## src/rtl/multi_channel_sample_bridge_pkg.sv

```systemverilog
// sample_bridge_pkg: shared definitions for multi_channel_sample_bridge.
//   - mode encodings for stereo_mode
//   - bridge FSM state type
//   - sat_to_sample: clamps a wide signed sum into a signed sample range
package sample_bridge_pkg;

  localparam logic MODE_MONO   = 1'b0;
  localparam logic MODE_STEREO = 1'b1;

  // Working width for saturation; wide enough for any legal mix sum.
  localparam int SAT_W = 32;

  typedef enum logic [1:0] {
    IDLE = 2'd0,
    POP  = 2'd1,
    MIX  = 2'd2
  } bridge_state_e;

  // Clamp sum to [-2^(sample_w-1), 2^(sample_w-1)-1]; caller keeps the low sample_w bits.
  function automatic logic signed [SAT_W-1:0] sat_to_sample(
    input logic signed [SAT_W-1:0] sum,
    input int                      sample_w
  );
    logic signed [SAT_W-1:0] hi;
    logic signed [SAT_W-1:0] lo;
    logic signed [SAT_W-1:0] res;
    hi = (32'sd1 <<< (sample_w - 1)) - 32'sd1;
    lo = -hi - 32'sd1;
    if (sum > hi) begin
      res = hi;
    end else if (sum < lo) begin
      res = lo;
    end else begin
      res = sum;
    end
    return res;
  endfunction

endpackage

```

## src/rtl/multi_channel_sample_bridge_if.sv

```systemverilog
// multi_channel_sample_bridge_if: producer-side sample bus.
//   sample_in    : NUM_CH packed signed samples, ch0 in LSBs
//   sample_valid : per-channel push strobe
// master = producers (voices), slave = bridge.
interface multi_channel_sample_bridge_if #(
  parameter int NUM_CH   = 2,
  parameter int SAMPLE_W = 16
);
  logic [NUM_CH*SAMPLE_W-1:0] sample_in;
  logic [NUM_CH-1:0]          sample_valid;

  modport master (output sample_in, output sample_valid);
  modport slave  (input  sample_in, input  sample_valid);
endinterface

```

## src/rtl/multi_channel_sample_bridge_fifo.sv

```systemverilog
// sample_fifo: W x DEPTH synchronous FIFO with occupancy count.
//   push/din      : write request; dropped (overflow pulse) when full and not popping
//   pop/dout      : read request; dout shows the head entry (valid when !empty)
//   count, empty  : occupancy
//   overflow      : one-cycle pulse when a push is dropped
// A pop on an empty FIFO does nothing, even with a same-cycle push.
module sample_fifo #(
  parameter int W     = 16,
  parameter int DEPTH = 4
) (
  input  logic                       clk,
  input  logic                       rst_n,
  input  logic                       push,
  input  logic                       pop,
  input  logic [W-1:0]               din,
  output logic [W-1:0]               dout,
  output logic [$clog2(DEPTH):0]     count,
  output logic                       empty,
  output logic                       overflow
);
  localparam int AW = $clog2(DEPTH);
  localparam int CW = AW + 1;

  logic [W-1:0]  mem_r [DEPTH];
  logic [AW-1:0] wr_ptr_r;
  logic [AW-1:0] rd_ptr_r;
  logic [CW-1:0] count_r;
  logic          full_s;
  logic          do_pop_s;
  logic          do_push_s;

  // Qualify requests: pop needs data; a full FIFO still accepts a push when it pops.
  always_comb begin
    full_s    = (count_r == CW'(DEPTH));
    do_pop_s  = pop & (count_r != {CW{1'b0}});
    do_push_s = push & (~full_s | do_pop_s);
  end

  // Pointer and occupancy bookkeeping.
  always_ff @(posedge clk or negedge rst_n) begin
    if (!rst_n) begin
      wr_ptr_r <= {AW{1'b0}};
      rd_ptr_r <= {AW{1'b0}};
      count_r  <= {CW{1'b0}};
    end else begin
      if (do_push_s) wr_ptr_r <= wr_ptr_r + {{(AW-1){1'b0}}, 1'b1};
      if (do_pop_s)  rd_ptr_r <= rd_ptr_r + {{(AW-1){1'b0}}, 1'b1};
      case ({do_push_s, do_pop_s})
        2'b10:   count_r <= count_r + {{(CW-1){1'b0}}, 1'b1};
        2'b01:   count_r <= count_r - {{(CW-1){1'b0}}, 1'b1};
        default: count_r <= count_r;
      endcase
    end
  end

  // Storage array; contents are don't-care while empty, so no reset.
  always_ff @(posedge clk) begin
    if (do_push_s) mem_r[wr_ptr_r] <= din;
  end

  assign dout     = mem_r[rd_ptr_r];
  assign count    = count_r;
  assign empty    = (count_r == {CW{1'b0}});
  assign overflow = push & ~do_push_s;

endmodule

```

## src/rtl/multi_channel_sample_bridge.sv

```systemverilog
// multi_channel_sample_bridge: buffers NUM_CH producer channels, drains one
// sample per channel on each codec new_frame, mixes to left/right with
// saturation and drives left-justified OUT_W-bit headphone words.
// Ports:
//   clk, reset_n           : clock, async active-low reset
//   prod (slave modport)   : sample_in / sample_valid from the voices
//   stereo_mode            : 0 mono mix, 1 even->left / odd->right
//   new_frame              : codec frame request pulse
//   clear_status           : clears sticky flags (a same-cycle set wins)
//   hphone_l, hphone_r     : codec words {sat, zeros}
//   tap_sample, tap_valid  : saturated left mix + one-cycle strobe for display
//   fill_level             : per-channel FIFO occupancy
//   overflow, underrun     : per-channel sticky flags
//   frame_miss             : sticky, new_frame arrived while busy
//   peak_l, peak_r         : 4-bit level meters, only with SAMPLE_BRIDGE_PEAK_METER_EN
module multi_channel_sample_bridge
  import sample_bridge_pkg::*;
#(
  parameter int NUM_CH           = 2,
  parameter int SAMPLE_W         = 16,
  parameter int OUT_W            = 24,
  parameter int DEPTH            = 4,
  parameter bit HOLD_ON_UNDERRUN = 1'b1,
  parameter int METER_DECAY      = 1024
) (
  input  logic                                 clk,
  input  logic                                 reset_n,
  multi_channel_sample_bridge_if.slave         prod,
  input  logic                                 stereo_mode,
  input  logic                                 new_frame,
  input  logic                                 clear_status,
  output logic [OUT_W-1:0]                     hphone_l,
  output logic [OUT_W-1:0]                     hphone_r,
  output logic [SAMPLE_W-1:0]                  tap_sample,
  output logic                                 tap_valid,
  output logic [NUM_CH*($clog2(DEPTH)+1)-1:0]  fill_level,
  output logic [NUM_CH-1:0]                    overflow,
  output logic [NUM_CH-1:0]                    underrun,
  output logic                                 frame_miss
`ifdef SAMPLE_BRIDGE_PEAK_METER_EN
  ,
  output logic [3:0]                           peak_l,
  output logic [3:0]                           peak_r
`endif
);
  localparam int CW       = $clog2(DEPTH) + 1;
  localparam int SUM_W    = SAMPLE_W + $clog2(NUM_CH) + 1;
  localparam bit MIRROR_R = (NUM_CH == 1);

  bridge_state_e        state_r;
  logic                 mode_r;
  logic [SAMPLE_W-1:0]  pop_val_r   [NUM_CH];
  logic [SAMPLE_W-1:0]  held_r      [NUM_CH];
  logic [SAMPLE_W-1:0]  fifo_dout_s [NUM_CH];
  logic [CW-1:0]        fifo_count_s[NUM_CH];
  logic [NUM_CH-1:0]    fifo_empty_s;
  logic [NUM_CH-1:0]    fifo_ovf_s;
  logic                 pop_s;
  logic signed [SUM_W-1:0] ext_s;
  logic signed [SUM_W-1:0] sum_l_s;
  logic signed [SUM_W-1:0] sum_r_s;
  logic signed [SAT_W-1:0] sat_full_l_s;
  logic signed [SAT_W-1:0] sat_full_r_s;
  logic [SAMPLE_W-1:0]  sat_l_s;
  logic [SAMPLE_W-1:0]  sat_r_s;

  assign pop_s = (state_r == POP);

  for (genvar g = 0; g < NUM_CH; g++) begin : g_ch
    sample_fifo #(.W(SAMPLE_W), .DEPTH(DEPTH)) u_fifo (
      .clk      (clk),
      .rst_n    (reset_n),
      .push     (prod.sample_valid[g]),
      .pop      (pop_s),
      .din      (prod.sample_in[g*SAMPLE_W +: SAMPLE_W]),
      .dout     (fifo_dout_s[g]),
      .count    (fifo_count_s[g]),
      .empty    (fifo_empty_s[g]),
      .overflow (fifo_ovf_s[g])
    );
    assign fill_level[g*CW +: CW] = fifo_count_s[g];
  end

  // Mix the popped samples into left/right sums and saturate them.
  always_comb begin
    sum_l_s = {SUM_W{1'b0}};
    sum_r_s = {SUM_W{1'b0}};
    ext_s   = {SUM_W{1'b0}};
    for (int ch = 0; ch < NUM_CH; ch++) begin
      ext_s   = SUM_W'($signed(pop_val_r[ch]));
      sum_l_s = sum_l_s + (((mode_r != MODE_STEREO) || ((ch % 2) == 0)) ? ext_s : {SUM_W{1'b0}});
      sum_r_s = sum_r_s + (((mode_r != MODE_STEREO) || ((ch % 2) == 1) || MIRROR_R) ? ext_s : {SUM_W{1'b0}});
    end
    sat_full_l_s = sat_to_sample(SAT_W'(sum_l_s), SAMPLE_W);
    sat_full_r_s = sat_to_sample(SAT_W'(sum_r_s), SAMPLE_W);
    sat_l_s      = sat_full_l_s[SAMPLE_W-1:0];
    sat_r_s      = sat_full_r_s[SAMPLE_W-1:0];
  end

  // Frame FSM: IDLE waits for new_frame, POP latches one sample per channel, MIX drives outputs.
  always_ff @(posedge clk or negedge reset_n) begin
    if (!reset_n) begin
      state_r    <= IDLE;
      mode_r     <= MODE_MONO;
      hphone_l   <= {OUT_W{1'b0}};
      hphone_r   <= {OUT_W{1'b0}};
      tap_sample <= {SAMPLE_W{1'b0}};
      tap_valid  <= 1'b0;
      for (int ch = 0; ch < NUM_CH; ch++) begin
        pop_val_r[ch] <= {SAMPLE_W{1'b0}};
        held_r[ch]    <= {SAMPLE_W{1'b0}};
      end
    end else begin
      case (state_r)
        IDLE: begin
          tap_valid <= 1'b0;
          if (new_frame) state_r <= POP;
          else           state_r <= IDLE;
        end
        POP: begin
          tap_valid <= 1'b0;
          mode_r    <= stereo_mode;
          for (int ch = 0; ch < NUM_CH; ch++) begin
            if (fifo_empty_s[ch]) begin
              pop_val_r[ch] <= HOLD_ON_UNDERRUN ? held_r[ch] : {SAMPLE_W{1'b0}};
            end else begin
              pop_val_r[ch] <= fifo_dout_s[ch];
              held_r[ch]    <= fifo_dout_s[ch];
            end
          end
          state_r <= MIX;
        end
        MIX: begin
          hphone_l   <= OUT_W'(sat_l_s) << (OUT_W - SAMPLE_W);
          hphone_r   <= OUT_W'(sat_r_s) << (OUT_W - SAMPLE_W);
          tap_sample <= sat_l_s;
          tap_valid  <= 1'b1;
          state_r    <= IDLE;
        end
        default: begin
          tap_valid <= 1'b0;
          state_r   <= IDLE;
        end
      endcase
    end
  end

  // Sticky status flags; a set in the same cycle as clear_status wins.
  always_ff @(posedge clk or negedge reset_n) begin
    if (!reset_n) begin
      overflow   <= {NUM_CH{1'b0}};
      underrun   <= {NUM_CH{1'b0}};
      frame_miss <= 1'b0;
    end else begin
      overflow   <= fifo_ovf_s | (overflow & ~{NUM_CH{clear_status}});
      underrun   <= (pop_s ? fifo_empty_s : {NUM_CH{1'b0}}) | (underrun & ~{NUM_CH{clear_status}});
      frame_miss <= (new_frame & (state_r != IDLE)) | (frame_miss & ~clear_status);
    end
  end

`ifdef SAMPLE_BRIDGE_PEAK_METER_EN
  localparam int DEC_W = $clog2(METER_DECAY) + 1;

  logic [DEC_W-1:0] decay_cnt_r;
  logic             decay_s;
  logic [3:0]       nib_l_s;
  logic [3:0]       nib_r_s;
  logic [3:0]       base_l_s;
  logic [3:0]       base_r_s;

  // Top nibble of |s| below the sign bit; the most negative sample reads as full scale.
  function automatic logic [3:0] meter_nibble(input logic [SAMPLE_W-1:0] s);
    logic [SAMPLE_W-1:0] mag;
    if (s[SAMPLE_W-1]) mag = ~s + {{(SAMPLE_W-1){1'b0}}, 1'b1};
    else               mag = s;
    if (mag[SAMPLE_W-1]) mag = {1'b0, {(SAMPLE_W-1){1'b1}}};
    else                 mag = mag;
    return mag[SAMPLE_W-2 -: 4];
  endfunction

  // Decay first, then take the max with the new level.
  always_comb begin
    decay_s  = (decay_cnt_r == DEC_W'(METER_DECAY - 1));
    nib_l_s  = meter_nibble(sat_l_s);
    nib_r_s  = meter_nibble(sat_r_s);
    if (decay_s) begin
      base_l_s = peak_l >> 1;
      base_r_s = peak_r >> 1;
    end else begin
      base_l_s = peak_l;
      base_r_s = peak_r;
    end
  end

  // Meter registers, updated once per MIX.
  always_ff @(posedge clk or negedge reset_n) begin
    if (!reset_n) begin
      decay_cnt_r <= {DEC_W{1'b0}};
      peak_l      <= 4'd0;
      peak_r      <= 4'd0;
    end else if (state_r == MIX) begin
      decay_cnt_r <= decay_s ? {DEC_W{1'b0}} : decay_cnt_r + {{(DEC_W-1){1'b0}}, 1'b1};
      peak_l      <= (nib_l_s > base_l_s) ? nib_l_s : base_l_s;
      peak_r      <= (nib_r_s > base_r_s) ? nib_r_s : base_r_s;
    end
  end
`endif

endmodule

```

## src/flat_wrapper.sv

```systemverilog
// flat-port wrapper written by rule: the top's interface ports become plain ports
module multi_channel_sample_bridge_flat import sample_bridge_pkg::*;
#(
  parameter int NUM_CH           = 2,
  parameter int SAMPLE_W         = 16,
  parameter int OUT_W            = 24,
  parameter int DEPTH            = 4,
  parameter bit HOLD_ON_UNDERRUN = 1'b1,
  parameter int METER_DECAY      = 1024
)
  (clk, reset_n, stereo_mode, new_frame, clear_status, hphone_l, hphone_r, tap_sample, tap_valid, fill_level, overflow, underrun, frame_miss, prod_sample_in, prod_sample_valid);
  multi_channel_sample_bridge_if #(.NUM_CH(NUM_CH), .SAMPLE_W(SAMPLE_W)) prod_i ();
  input  logic clk;
  input  logic reset_n;
  input  logic stereo_mode;
  input  logic new_frame;
  input  logic clear_status;
  output logic [OUT_W-1:0] hphone_l;
  output logic [OUT_W-1:0] hphone_r;
  output logic [SAMPLE_W-1:0] tap_sample;
  output logic tap_valid;
  output logic [NUM_CH*($clog2(DEPTH)+1)-1:0] fill_level;
  output logic [NUM_CH-1:0] overflow;
  output logic [NUM_CH-1:0] underrun;
  output logic frame_miss;
  input wire logic [$bits(prod_i.sample_in)-1:0] prod_sample_in;
  input wire logic [$bits(prod_i.sample_valid)-1:0] prod_sample_valid;
  assign prod_i.sample_in = prod_sample_in;
  assign prod_i.sample_valid = prod_sample_valid;
  multi_channel_sample_bridge #(.NUM_CH(NUM_CH), .SAMPLE_W(SAMPLE_W), .OUT_W(OUT_W), .DEPTH(DEPTH), .HOLD_ON_UNDERRUN(HOLD_ON_UNDERRUN), .METER_DECAY(METER_DECAY)) u_core (.clk(clk), .reset_n(reset_n), .prod(prod_i), .stereo_mode(stereo_mode), .new_frame(new_frame), .clear_status(clear_status), .hphone_l(hphone_l), .hphone_r(hphone_r), .tap_sample(tap_sample), .tap_valid(tap_valid), .fill_level(fill_level), .overflow(overflow), .underrun(underrun), .frame_miss(frame_miss));
endmodule
```

## config.mk

```make
export PLATFORM = ihp-sg13g2
export DESIGN_NAME = multi_channel_sample_bridge_flat
export DESIGN_NICKNAME = d
export VERILOG_FILES = /design/src/rtl/multi_channel_sample_bridge_pkg.sv /design/src/rtl/multi_channel_sample_bridge_if.sv /design/src/rtl/multi_channel_sample_bridge_fifo.sv /design/src/rtl/multi_channel_sample_bridge.sv /design/src/flat_wrapper.sv
export SDC_FILE = /design/constraint.sdc
export NUM_CORES = 1
export LEC_CHECK = 0
export ABC_AREA = 1
export ABC_CLOCK_PERIOD_IN_PS = 1800
export BUFFER_PORTS_ARGS = -buffer_cell sg13g2_buf_2
export CAP_MARGIN = 0
export CELL_PAD_IN_SITES_DETAIL_PLACEMENT = 1
export CELL_PAD_IN_SITES_GLOBAL_PLACEMENT = 1
export CORE_ASPECT_RATIO = 0.8
export CORE_MARGIN = 25
export CORE_UTILIZATION = 35
export DETAILED_ROUTE_END_ITERATION = 8
export GPL_TIMING_DRIVEN = 0
export HOLD_SLACK_MARGIN = 0.08
export PLACE_DENSITY = 0.68
export SYNTH_ARGS = -nofsm -noshare
export SYNTH_HDL_FRONTEND = slang
export SYNTH_HIERARCHICAL = 1
export SYNTH_SLANG_ARGS = --single-unit
```

## constraint.sdc

```tcl
create_clock -name clk -period 1.8 [get_ports clk]
set_input_delay 0.18 -clock clk [delete_from_list [all_inputs] [get_ports clk]]
set_output_delay 0.18 -clock clk [all_outputs]
set_load 0.005 [all_outputs]
```

==> results_tabular.tex, run 1 <==
\begin{tabular}{lr}
\hline
Metric & Value \\
\hline
\multicolumn{2}{l}{\textbf{Timing}} \\
\quad Slew at the pin with the worst max-slew slack & 306 ps \\
\quad Final critical delay including setup and external delays & 2210 ps \\
\quad Number of hold violations in the final report & 0 \\
\quad Normalized max-slew margin & 0.878 \\
\quad Final critical-path setup slack & -407 ps \\
\quad Peak Freq & 0.453 GHz \\
\quad Setup total negative slack & -11990 ps \\
\quad Total count of max-transition violations in the final report & 0 \\
\quad Unrepaired setup endpoints after global routing & yes \\
\quad Worst hold slack & 113 ps \\
\quad Final setup vio count & 32 \\
\quad Layout Skew & 9.69 ps \\
\quad Max-fanout violation count & 0 \\
\quad Final Cycle Share & 1.23 \\
\multicolumn{2}{l}{\textbf{Yosys}} \\
\quad Number of synthesized register bits & 215 \\
\quad Combined area of all synthesized cells & 19400 um\^{}2 \\
\quad Main combinational cell family by area after synthesis & simple AND/OR/NAND/NOR gates \\
\quad Synthesized instance count & 1228 \\
\quad Distinct cell type count of the synthesized netlist & 32 \\
\quad Count of synthesis-stage warnings from yosys & 6 \\
\quad Multiplexer fraction of the synthesized cell area & 0.0168 \\
\quad Area fraction in and, or, nand and nor cells after synthesis & 0.172 \\
\quad Primary flip-flop cell chosen by synthesis mapping & sg13g2\_dfrbpq\_1 \\
\quad Compound-cell area share of the yosys netlist & 0.161 \\
\quad Xor and xnor fraction of the mapped netlist area & 0.0224 \\
\quad Synthesized area divided by synthesized cell count & 15.8 um\^{}2 \\
\quad Sequential element share of the synthesized area & 0.543 \\
\multicolumn{2}{l}{\textbf{Power and ir drop}} \\
\quad Power density relative to cell area & 909 nW/um\^{}2 \\
\quad Leakage power total & 1.88 uW \\
\quad Peak supply drop & 22.3 mV \\
\multicolumn{2}{l}{\textbf{Clocking}} \\
\quad Clock edge transition at the registers on the reported setup and hold paths & 30 ps \\
\quad Sink Count & 215 \\
\quad Number of H-tree levels & 2 \\
\quad TritonCTS clock tree & built \\
\quad Largest buffer count on any clock path & 3 \\
\quad Clock buffers created by TritonCTS & 32 \\
\quad Source-to-sink clock delay at the later pin of the worst-skew pair & 310 ps \\
\quad Root Buffer Master & sg13g2\_buf\_8 \\
\multicolumn{2}{l}{\textbf{Routing}} \\
\quad Topmost layer with routed signal wires & Metal4 \\
\quad Vias per std cell & 5.54 \\
\quad Metal4 wire length & 417 um \\
\quad Detailed-router iteration count before antenna repair & 4 \\
\quad Initial drt markers & 297 \\
\quad Length of routed wiring on Metal2 & 24.9 mm \\
\quad Mean routed wirelength per cell & 30.3 um \\
\quad Amount of wire on Metal3 after detailed routing & 25.1 mm \\
\quad Total vias in the final route & 9221 \\
\quad Total Routed Length & 50.4 mm \\
\quad DRC Markers & 0 \\
\quad Number of nets with antenna violations after detailed routing & 0 \\
\multicolumn{2}{l}{\textbf{Critical path}} \\
\quad Capture point of the critical path & u\_core/hphone\_r[21] \\
\quad Biggest fanout along the worst timing path & 8 \\
\quad Required time at the worst-slack endpoint & 1970 ps \\
\quad Type of origin of the critical path & register \\
\quad Launching instance or port of the critical path & u\_core/mode\_r \\
\quad Category of the worst setup path capture point & register \\
\quad End of the worst register-to-register path & u\_core/hphone\_r[21] \\
\quad Kind of critical path & reg -> reg \\
\quad Startpoint of the most critical register-to-register path & u\_core/mode\_r \\
\quad Worst Reg-to-Reg Cells & 24 \\
\quad Arrival time of data at the critical path endpoint & 2380 ps \\
\quad Worst-case register-to-register setup slack & -410 ps \\
\multicolumn{2}{l}{\textbf{Global routing}} \\
\quad Global-route wire length before repair & 76.0 mm \\
\quad Total gr overflow & 0 \\
\quad Vias in the first global route & 10200 \\
\quad Pin count of the biggest net entering global routing & 9 \\
\quad Overall global routing resource usage & 0.0804 \\
\quad Number of antenna violations at the first check in global routing & 0 \\
\multicolumn{2}{l}{\textbf{Cells and area}} \\
\quad Core occupancy in the finished layout & 0.448 \\
\quad Layout Nets & 1704 \\
\quad Area added between synthesis and finish & 26.1\% \\
\quad Total of fill cells in the finished design & 3816 \\
\quad Fraction of final layout cells with drive strength greater than 1 & 0.179 \\
\quad Non-filler cells, final & 1665 \\
\quad Number of diodes added for antenna fixing & 0 \\
\multicolumn{2}{l}{\textbf{Floorplanning}} \\
\quad Horizontal extent of the die & 313 um \\
\quad Rows & 55 \\
\quad Initial Util & 0.355 \\
\quad Standard cell core area & 54600 um\^{}2 \\
\quad Die span in y & 261 um \\
\quad I/O pins & 115 \\
\quad Die area & 81600 um\^{}2 \\
\quad Tapcell count & 0 \\
\multicolumn{2}{l}{\textbf{Run}} \\
\quad Max cap viols & 0 \\
\multicolumn{2}{l}{\textbf{Place}} \\
\quad DP HPWL & 38.4 mm \\
\quad Placed insts & 1541 \\
\quad Number of I/O port buffers & 98 \\
\quad Setup slack after placement & -1130 ps \\
\quad Final weighted congestion in routability-driven placement & 0.519 \\
\multicolumn{2}{l}{\textbf{Run status}} \\
\quad Run status & complete, but fails checks \\
\quad Failing checks & negative setup slack \\
\multicolumn{2}{l}{\textbf{Worst hold path}} \\
\quad Path category of the worst min-delay check & in -> reg \\
\hline
\end{tabular}
==> final cells by class <==
| class | instances | area (um^2) | share of cell area |
|---|---|---|---|
| Multi-Input combinational cell | 798 | 7390 | 0.302 |
| Clock inverter | 1 | 5.44 | 0.000222 |
| Sequential cell | 215 | 10500 | 0.431 |
| Clock buffer | 33 | 1390 | 0.0567 |
| Buffer | 98 | 967 | 0.0395 |
| Tie cell | 144 | 1050 | 0.0427 |
| Timing Repair Buffer | 263 | 2490 | 0.102 |
| Inverter | 113 | 651 | 0.0266 |
==> through the flow <==
stage | area (um^2) | power, uW
after floorplan | 20400 | 14600
after global placement | 21300 | 16800
after detailed placement | 21900 | 17300
after CTS | 24400 | 22100
after global routing | 24500 | 23600
final | 24500 | 22200
==> what timing repair did <==
item	in CTS	in global routing
hold buffers	3	0
gates resized for setup	72	23
pin swaps	22	21
endpoints found under the hold margin	5	0
endpoints found under the setup margin	33	54
setup buffers	117	12
==> registers in the layout, indices dropped and copies added, names as in the netlist <==
register and count:
u_core/hphone_r 16, u_core/overflow 2, u_core/mode_r 1, u_core/frame_miss 1
u_core/g_ch.u_fifo/wr_ptr_r 4, u_core/g_ch.u_fifo/rd_ptr_r 4, u_core/ext_s 16, u_core/held_r 16
u_core/tap_sample 16, u_core/g_ch.u_fifo/mem_r 128, u_core/g_ch.u_fifo/count 6, u_core/state_r 2
u_core/underrun 2, u_core/tap_valid 1
==> cell usage after synthesis, drive strengths merged (2+ instances only) <==
library cell | n | area (um^2)
xor2 | 7 | 102
nand2 | 304 | 2320
a21o | 5 | 63.5
dfrbpq | 215 | 10500
tiehi | 2 | 14.5
mux2 | 18 | 327
o21ai | 157 | 1420
a22oi | 34 | 369
inv | 113 | 650
nand4 | 2 | 21.8
nor3 | 6 | 61.7
nor2b | 7 | 63.5
xnor2 | 23 | 334
nand3 | 24 | 218
and3 | 2 | 25.4
buf | 99 | 967
and2 | 2 | 18.1
a21oi | 130 | 1270
nand2b | 5 | 45.4
nor2 | 71 | 552
==> power by group <==
part | internal (uW) | switching, uW
logic | 3340 | 4660
clock network | 2450 | 1400
registers | 9490 | 897
total | 15300 | 6960
==> placed cells by master (no fill, tap or decap), drive strengths merged, types with 7 or more instances in the layout <==
| master | n |
|---|---|
| nand3 | 24 |
| xnor2 | 23 |
| xor2 | 7 |
| nand2 | 304 |
| a22oi | 34 |
| inv | 114 |
| buf | 391 |
| dfrbpq | 215 |
| tiehi | 128 |
| a21oi | 130 |
| nor2 | 71 |
| tielo | 16 |
| nor2b | 7 |
| mux2 | 18 |
| o21ai | 157 |
==> cell families (layout without fill, tap and decap cells) <==
| family | count (synthesis) | count (layout) |
|---|---|---|
| other cells | 3 | 144 |
| xor+xnor | 30 | 30 |
| buf+inv | 212 | 508 |
| compound gates | 326 | 326 |
| mux | 18 | 18 |
| simple gates | 424 | 424 |
| flops | 215 | 215 |
==> per-layer routing <==
metal   vias up  global-route usage
Metal1     4878                   -
Metal2     4273               0.178
Metal3       70               0.146
Metal4        0            0.000259
Metal5        -                   0
==> worst min path at each step <==
stage,from,to,depth (start not counted),slack (ps)
after CTS,prod_sample_in[21],u_core/g_ch[1].u_fifo/mem_r[2][5],3,80
after global placement,u_core/g_ch[1].u_fifo/mem_r[1][14],u_core/g_ch[1].u_fifo/mem_r[1][14],2,280
after global routing,prod_sample_in[19],u_core/g_ch[1].u_fifo/mem_r[0][3],3,90
after detailed placement,u_core/g_ch[1].u_fifo/mem_r[3][11],u_core/g_ch[1].u_fifo/mem_r[3][11],2,280
final,prod_sample_in[28],u_core/g_ch[1].u_fifo/mem_r[2][12],3,110
after floorplan,clear_status,u_core/frame_miss,1,260
==> worst max-delay path, cell delays in order (launching register included) <==
cell,delay [ps]
sg13g2_dfrbpq_2,240
sg13g2_inv_16,40
sg13g2_nand3_1,120
sg13g2_nand2_2,80
sg13g2_nand3_1,130
sg13g2_nand2_2,70
sg13g2_nand2_2,50
sg13g2_nand3_1,80
sg13g2_nand3_1,150
sg13g2_nand3_1,110
sg13g2_nand3_1,120
sg13g2_nand2_2,60
sg13g2_nand2_2,50
sg13g2_nand2_2,50
sg13g2_nand2_2,60
sg13g2_nand2_2,50
sg13g2_nand2_2,70
sg13g2_nand2_2,50
sg13g2_nor2b_2,60
sg13g2_nor2_2,100
sg13g2_buf_8,110
sg13g2_buf_8,80
sg13g2_buf_16,70
sg13g2_nand2_2,40
sg13g2_o21ai_1,40
Power figures use the tool's default switching activity.
==> run 2, diff against run 1 <==
Settings changed: CTS_BUF_LIST from default to sg13g2_buf_4 sg13g2_buf_8, SKIP_CTS_REPAIR_TIMING from default to 1.
==> run 2 against run 1 <==
Compared with the run above:
- the flow still finishes with violations (negative setup slack)
- flip-flop and latch count unchanged
- register-to-register slack lost 380 ps
- global-route usage is 0.34 points lower
- die area unchanged
- total power is 7.7% lower
- count of clock-buffer cells in the layout did not move
- cell area decreased by 3.7%
- combinational power decreased by 5.3%
- worst setup slack got worse by 380 ps
- utilization decreased by 1.6 points
- first-iteration DRC count rose by 8.1%
- critical path depth rose by 8
- largest cell class unchanged
==> results_tabular.tex, run 2 (synthesized netlist as in run 1, its figures left out) <==
\begin{tabular}{lr}
\hline
Metric & Value \\
\hline
\multicolumn{2}{l}{\textbf{Floorplanning}} \\
\quad Die area & 81600 um\^{}2 (unchanged) \\
\quad Tapcell count & 0 (unchanged) \\
\quad Rows & 55 (unchanged) \\
\quad Standard cell core area & 54600 um\^{}2 (unchanged) \\
\quad Horizontal extent of the die & 313 um (unchanged) \\
\quad I/O pins & 115 (unchanged) \\
\quad Die span in y & 261 um (unchanged) \\
\quad Initial Util & 0.355 (unchanged) \\
\multicolumn{2}{l}{\textbf{Clocking}} \\
\quad TritonCTS clock tree & built \\
\quad Largest buffer count on any clock path & 3 (unchanged) \\
\quad Clock edge transition at the registers on the reported setup and hold paths & 30 ps (about the same) \\
\quad Clock buffers created by TritonCTS & 32 (unchanged) \\
\quad Sink Count & 215 (unchanged) \\
\quad Source-to-sink clock delay at the later pin of the worst-skew pair & 280 ps (-30 ps) \\
\quad Root Buffer Master & sg13g2\_buf\_8 \\
\quad Number of H-tree levels & 2 (unchanged) \\
\multicolumn{2}{l}{\textbf{Timing}} \\
\quad Final setup vio count & 32 (unchanged) \\
\quad Final critical-path setup slack & -790 ps (-383 ps) \\
\quad Slew at the pin with the worst max-slew slack & 300 ps (-5.15 ps) \\
\quad Normalized max-slew margin & 0.880 (+0.00206) \\
\quad Final critical delay including setup and external delays & 2590 ps (+383 ps) \\
\quad Layout Skew & 6.97 ps (-2.72 ps) \\
\quad Unrepaired setup endpoints after global routing & yes \\
\quad Peak Freq & 0.386 GHz (-15\%) \\
\quad Worst hold slack & 135 ps (+23.0 ps) \\
\quad Max-fanout violation count & 0 (unchanged) \\
\quad Total count of max-transition violations in the final report & 0 (unchanged) \\
\quad Number of hold violations in the final report & 0 (unchanged) \\
\quad Final Cycle Share & 1.44 (+0.213) \\
\multicolumn{2}{l}{\textbf{Place}} \\
\quad Cell area after placement & 21900 um\^{}2 (unchanged) \\
\quad Number of I/O port buffers & 98 (unchanged) \\
\quad DP HPWL & 38.4 mm (unchanged) \\
\quad Final weighted congestion in routability-driven placement & 0.519 (unchanged) \\
\multicolumn{2}{l}{\textbf{Routing}} \\
\quad Vias per std cell & 5.57 (+0.65\%) \\
\quad Detailed-router iteration count before antenna repair & 5 (+1) \\
\quad Initial drt markers & 321 (+8.1\%) \\
\quad Total vias in the final route & 9175 (-0.50\%) \\
\quad DRC Markers & 0 (unchanged) \\
\quad Number of nets with antenna violations after detailed routing & 0 (unchanged) \\
\quad Mean routed wirelength per cell & 30.4 um (+0.44\%) \\
\quad Total Routed Length & 50.1 mm (-0.70\%) \\
\multicolumn{2}{l}{\textbf{Cells and area}} \\
\quad Fraction of final layout cells with drive strength greater than 1 & 0.171 (-0.00765) \\
\quad Area added between synthesis and finish & 21.5\% \\
\quad Layout Nets & 1685 (-1.1\%) \\
\quad Largest register by flop count & u\_core/g\_ch.u\_fifo/mem\_r \\
\quad Total of fill cells in the finished design & 3864 (+1.3\%) \\
\quad Multi-input logic area & 7330 um\^{}2 (-0.81\%) \\
\quad Final instance area & 23600 um\^{}2 (-3.7\%) \\
\quad Max reg flops & 128 (unchanged) \\
\quad Number of diodes added for antenna fixing & 0 (unchanged) \\
\quad Sequential cell area & 10500 um\^{}2 (unchanged) \\
\quad Core occupancy in the finished layout & 0.432 (-0.0164) \\
\quad Most common library cell in the layout ignoring fill and taps & sg13g2\_nand2\_1 \\
\quad Leading cell types in the layout, fill and taps excluded & 252 x sg13g2\_nand2\_1, 214 x sg13g2\_dfrbpq\_1, 181 x sg13g2\_buf\_1 \\
\multicolumn{2}{l}{\textbf{Run}} \\
\quad Max cap viols & 0 (unchanged) \\
\multicolumn{2}{l}{\textbf{Run status}} \\
\quad Failing checks & negative setup slack \\
\quad Run status & complete, but fails checks \\
\multicolumn{2}{l}{\textbf{Critical path}} \\
\quad Type of origin of the critical path & register \\
\quad Required time at the worst-slack endpoint & 1960 ps (about the same) \\
\quad Biggest fanout along the worst timing path & 7 (-1) \\
\quad Worst Reg-to-Reg Cells & 32 (+33\%) \\
\quad Worst path slowest cell & sg13g2\_dfrbpq\_2 \\
\quad Worst path max stage delay & 220 ps (-20 ps) \\
\quad Worst path most repeated cell & sg13g2\_buf\_1 \\
\quad Category of the worst setup path capture point & register \\
\quad Arrival time of data at the critical path endpoint & 2750 ps (+370 ps) \\
\quad Kind of critical path & reg -> reg \\
\quad Worst-case register-to-register setup slack & -790 ps (-380 ps) \\
\multicolumn{2}{l}{\textbf{Power and ir drop}} \\
\quad Cell-internal power & 13900 uW (-9.0\%) \\
\quad Combinational share of power & 0.369 (+0.009) \\
\quad Share of total power in sequential cells & 0.505 (+0.038) \\
\quad Power density relative to cell area & 871 nW/um\^{}2 (-4.2\%) \\
\quad Leakage power total & 1.91 uW (+2.0\%) \\
\quad Switching portion of total power & 0.323 (+0.00985) \\
\quad Clock power frac & 0.126 (-0.047) \\
\quad Peak supply drop & 31.8 mV (+43\%) \\
\quad Net switching component of the power & 6630 uW (-4.8\%) \\
\multicolumn{2}{l}{\textbf{Global routing}} \\
\quad Overall global routing resource usage & 0.0770 (-0.00338) \\
\quad Number of antenna violations at the first check in global routing & 0 (unchanged) \\
\quad Global-route wire length before repair & 72.5 mm (-4.5\%) \\
\quad Pin count of the biggest net entering global routing & 9 (unchanged) \\
\quad Vias in the first global route & 9805 (-4.1\%) \\
\quad Total gr overflow & 0 (unchanged) \\
\multicolumn{2}{l}{\textbf{Worst hold path}} \\
\quad Path category of the worst min-delay check & in -> reg \\
\quad Number of cells on the worst hold path & 3 (unchanged) \\
\hline
\end{tabular}
-- run 2: through the flow --
stage / setup WS, ps / total power, uW / cells / TNS (ps)
after detailed placement: -1130 / 17300 / 1541 / -33490
after global placement: -501 / 16800 / 1467 / -14100
after CTS: -1150 / 19900 / 1575 / -34390
after global routing: -1030 / 21800 / 1646 / -25380
final: -790 / 20500 / 1646 / -18800
after floorplan: -56.5 / 14600 / 1369 / -1560
-- run 2: power groups by stage --
stage / Sequential [uW] / Combinational [uW] / Clock (uW)
after floorplan: 10100 / 4470 / 0
after global placement: 10400 / 6440 / 0
after detailed placement: 10400 / 6910 / 0
after CTS: 10400 / 6950 / 2610
after global routing: 10500 / 8470 / 2790
final: 10400 / 7580 / 2590
-- run 2: critical path, delay by kind of cell (launching register included) --
kind	cells	cell delay, ps
flops	1	220
simple gates	3	180
compound gates	2	170
buf+inv	27	1930
-- run 2: final cells by class --
class                      instances  area share
multi-input combinational        798       0.311
sequential                       215       0.447
clock inverter                     1    0.000231
timing repair buffer             244      0.0978
buffer                            98      0.0391
clock buffer                      33      0.0330
tie                              144      0.0443
inverter                         113      0.0276
-- run 2: worst paths after layout --
path	start	endpoint
setup / recovery	u_core/mode_r	u_core/tap_sample[1]
hold / removal	prod_sample_in[28]	u_core/g_ch[1].u_fifo/mem_r[2][12]
setup reg to reg	u_core/mode_r	u_core/tap_sample[1]
hold reg to reg	u_core/underrun[1]	u_core/underrun[1]
max in group asynchronous	reset_n	u_core/tap_sample[8]
min in group asynchronous	reset_n	u_core/held_r[21]
-- run 2: per-layer routing --
layer   vias to the layer above  global-route usage  wire length [um]
Metal3                       91               0.143             25000
Metal2                     4251               0.166             24400
Metal1                     4833                   -                 -
Metal4                        0                   0               602
Metal5                        -                   0                 0
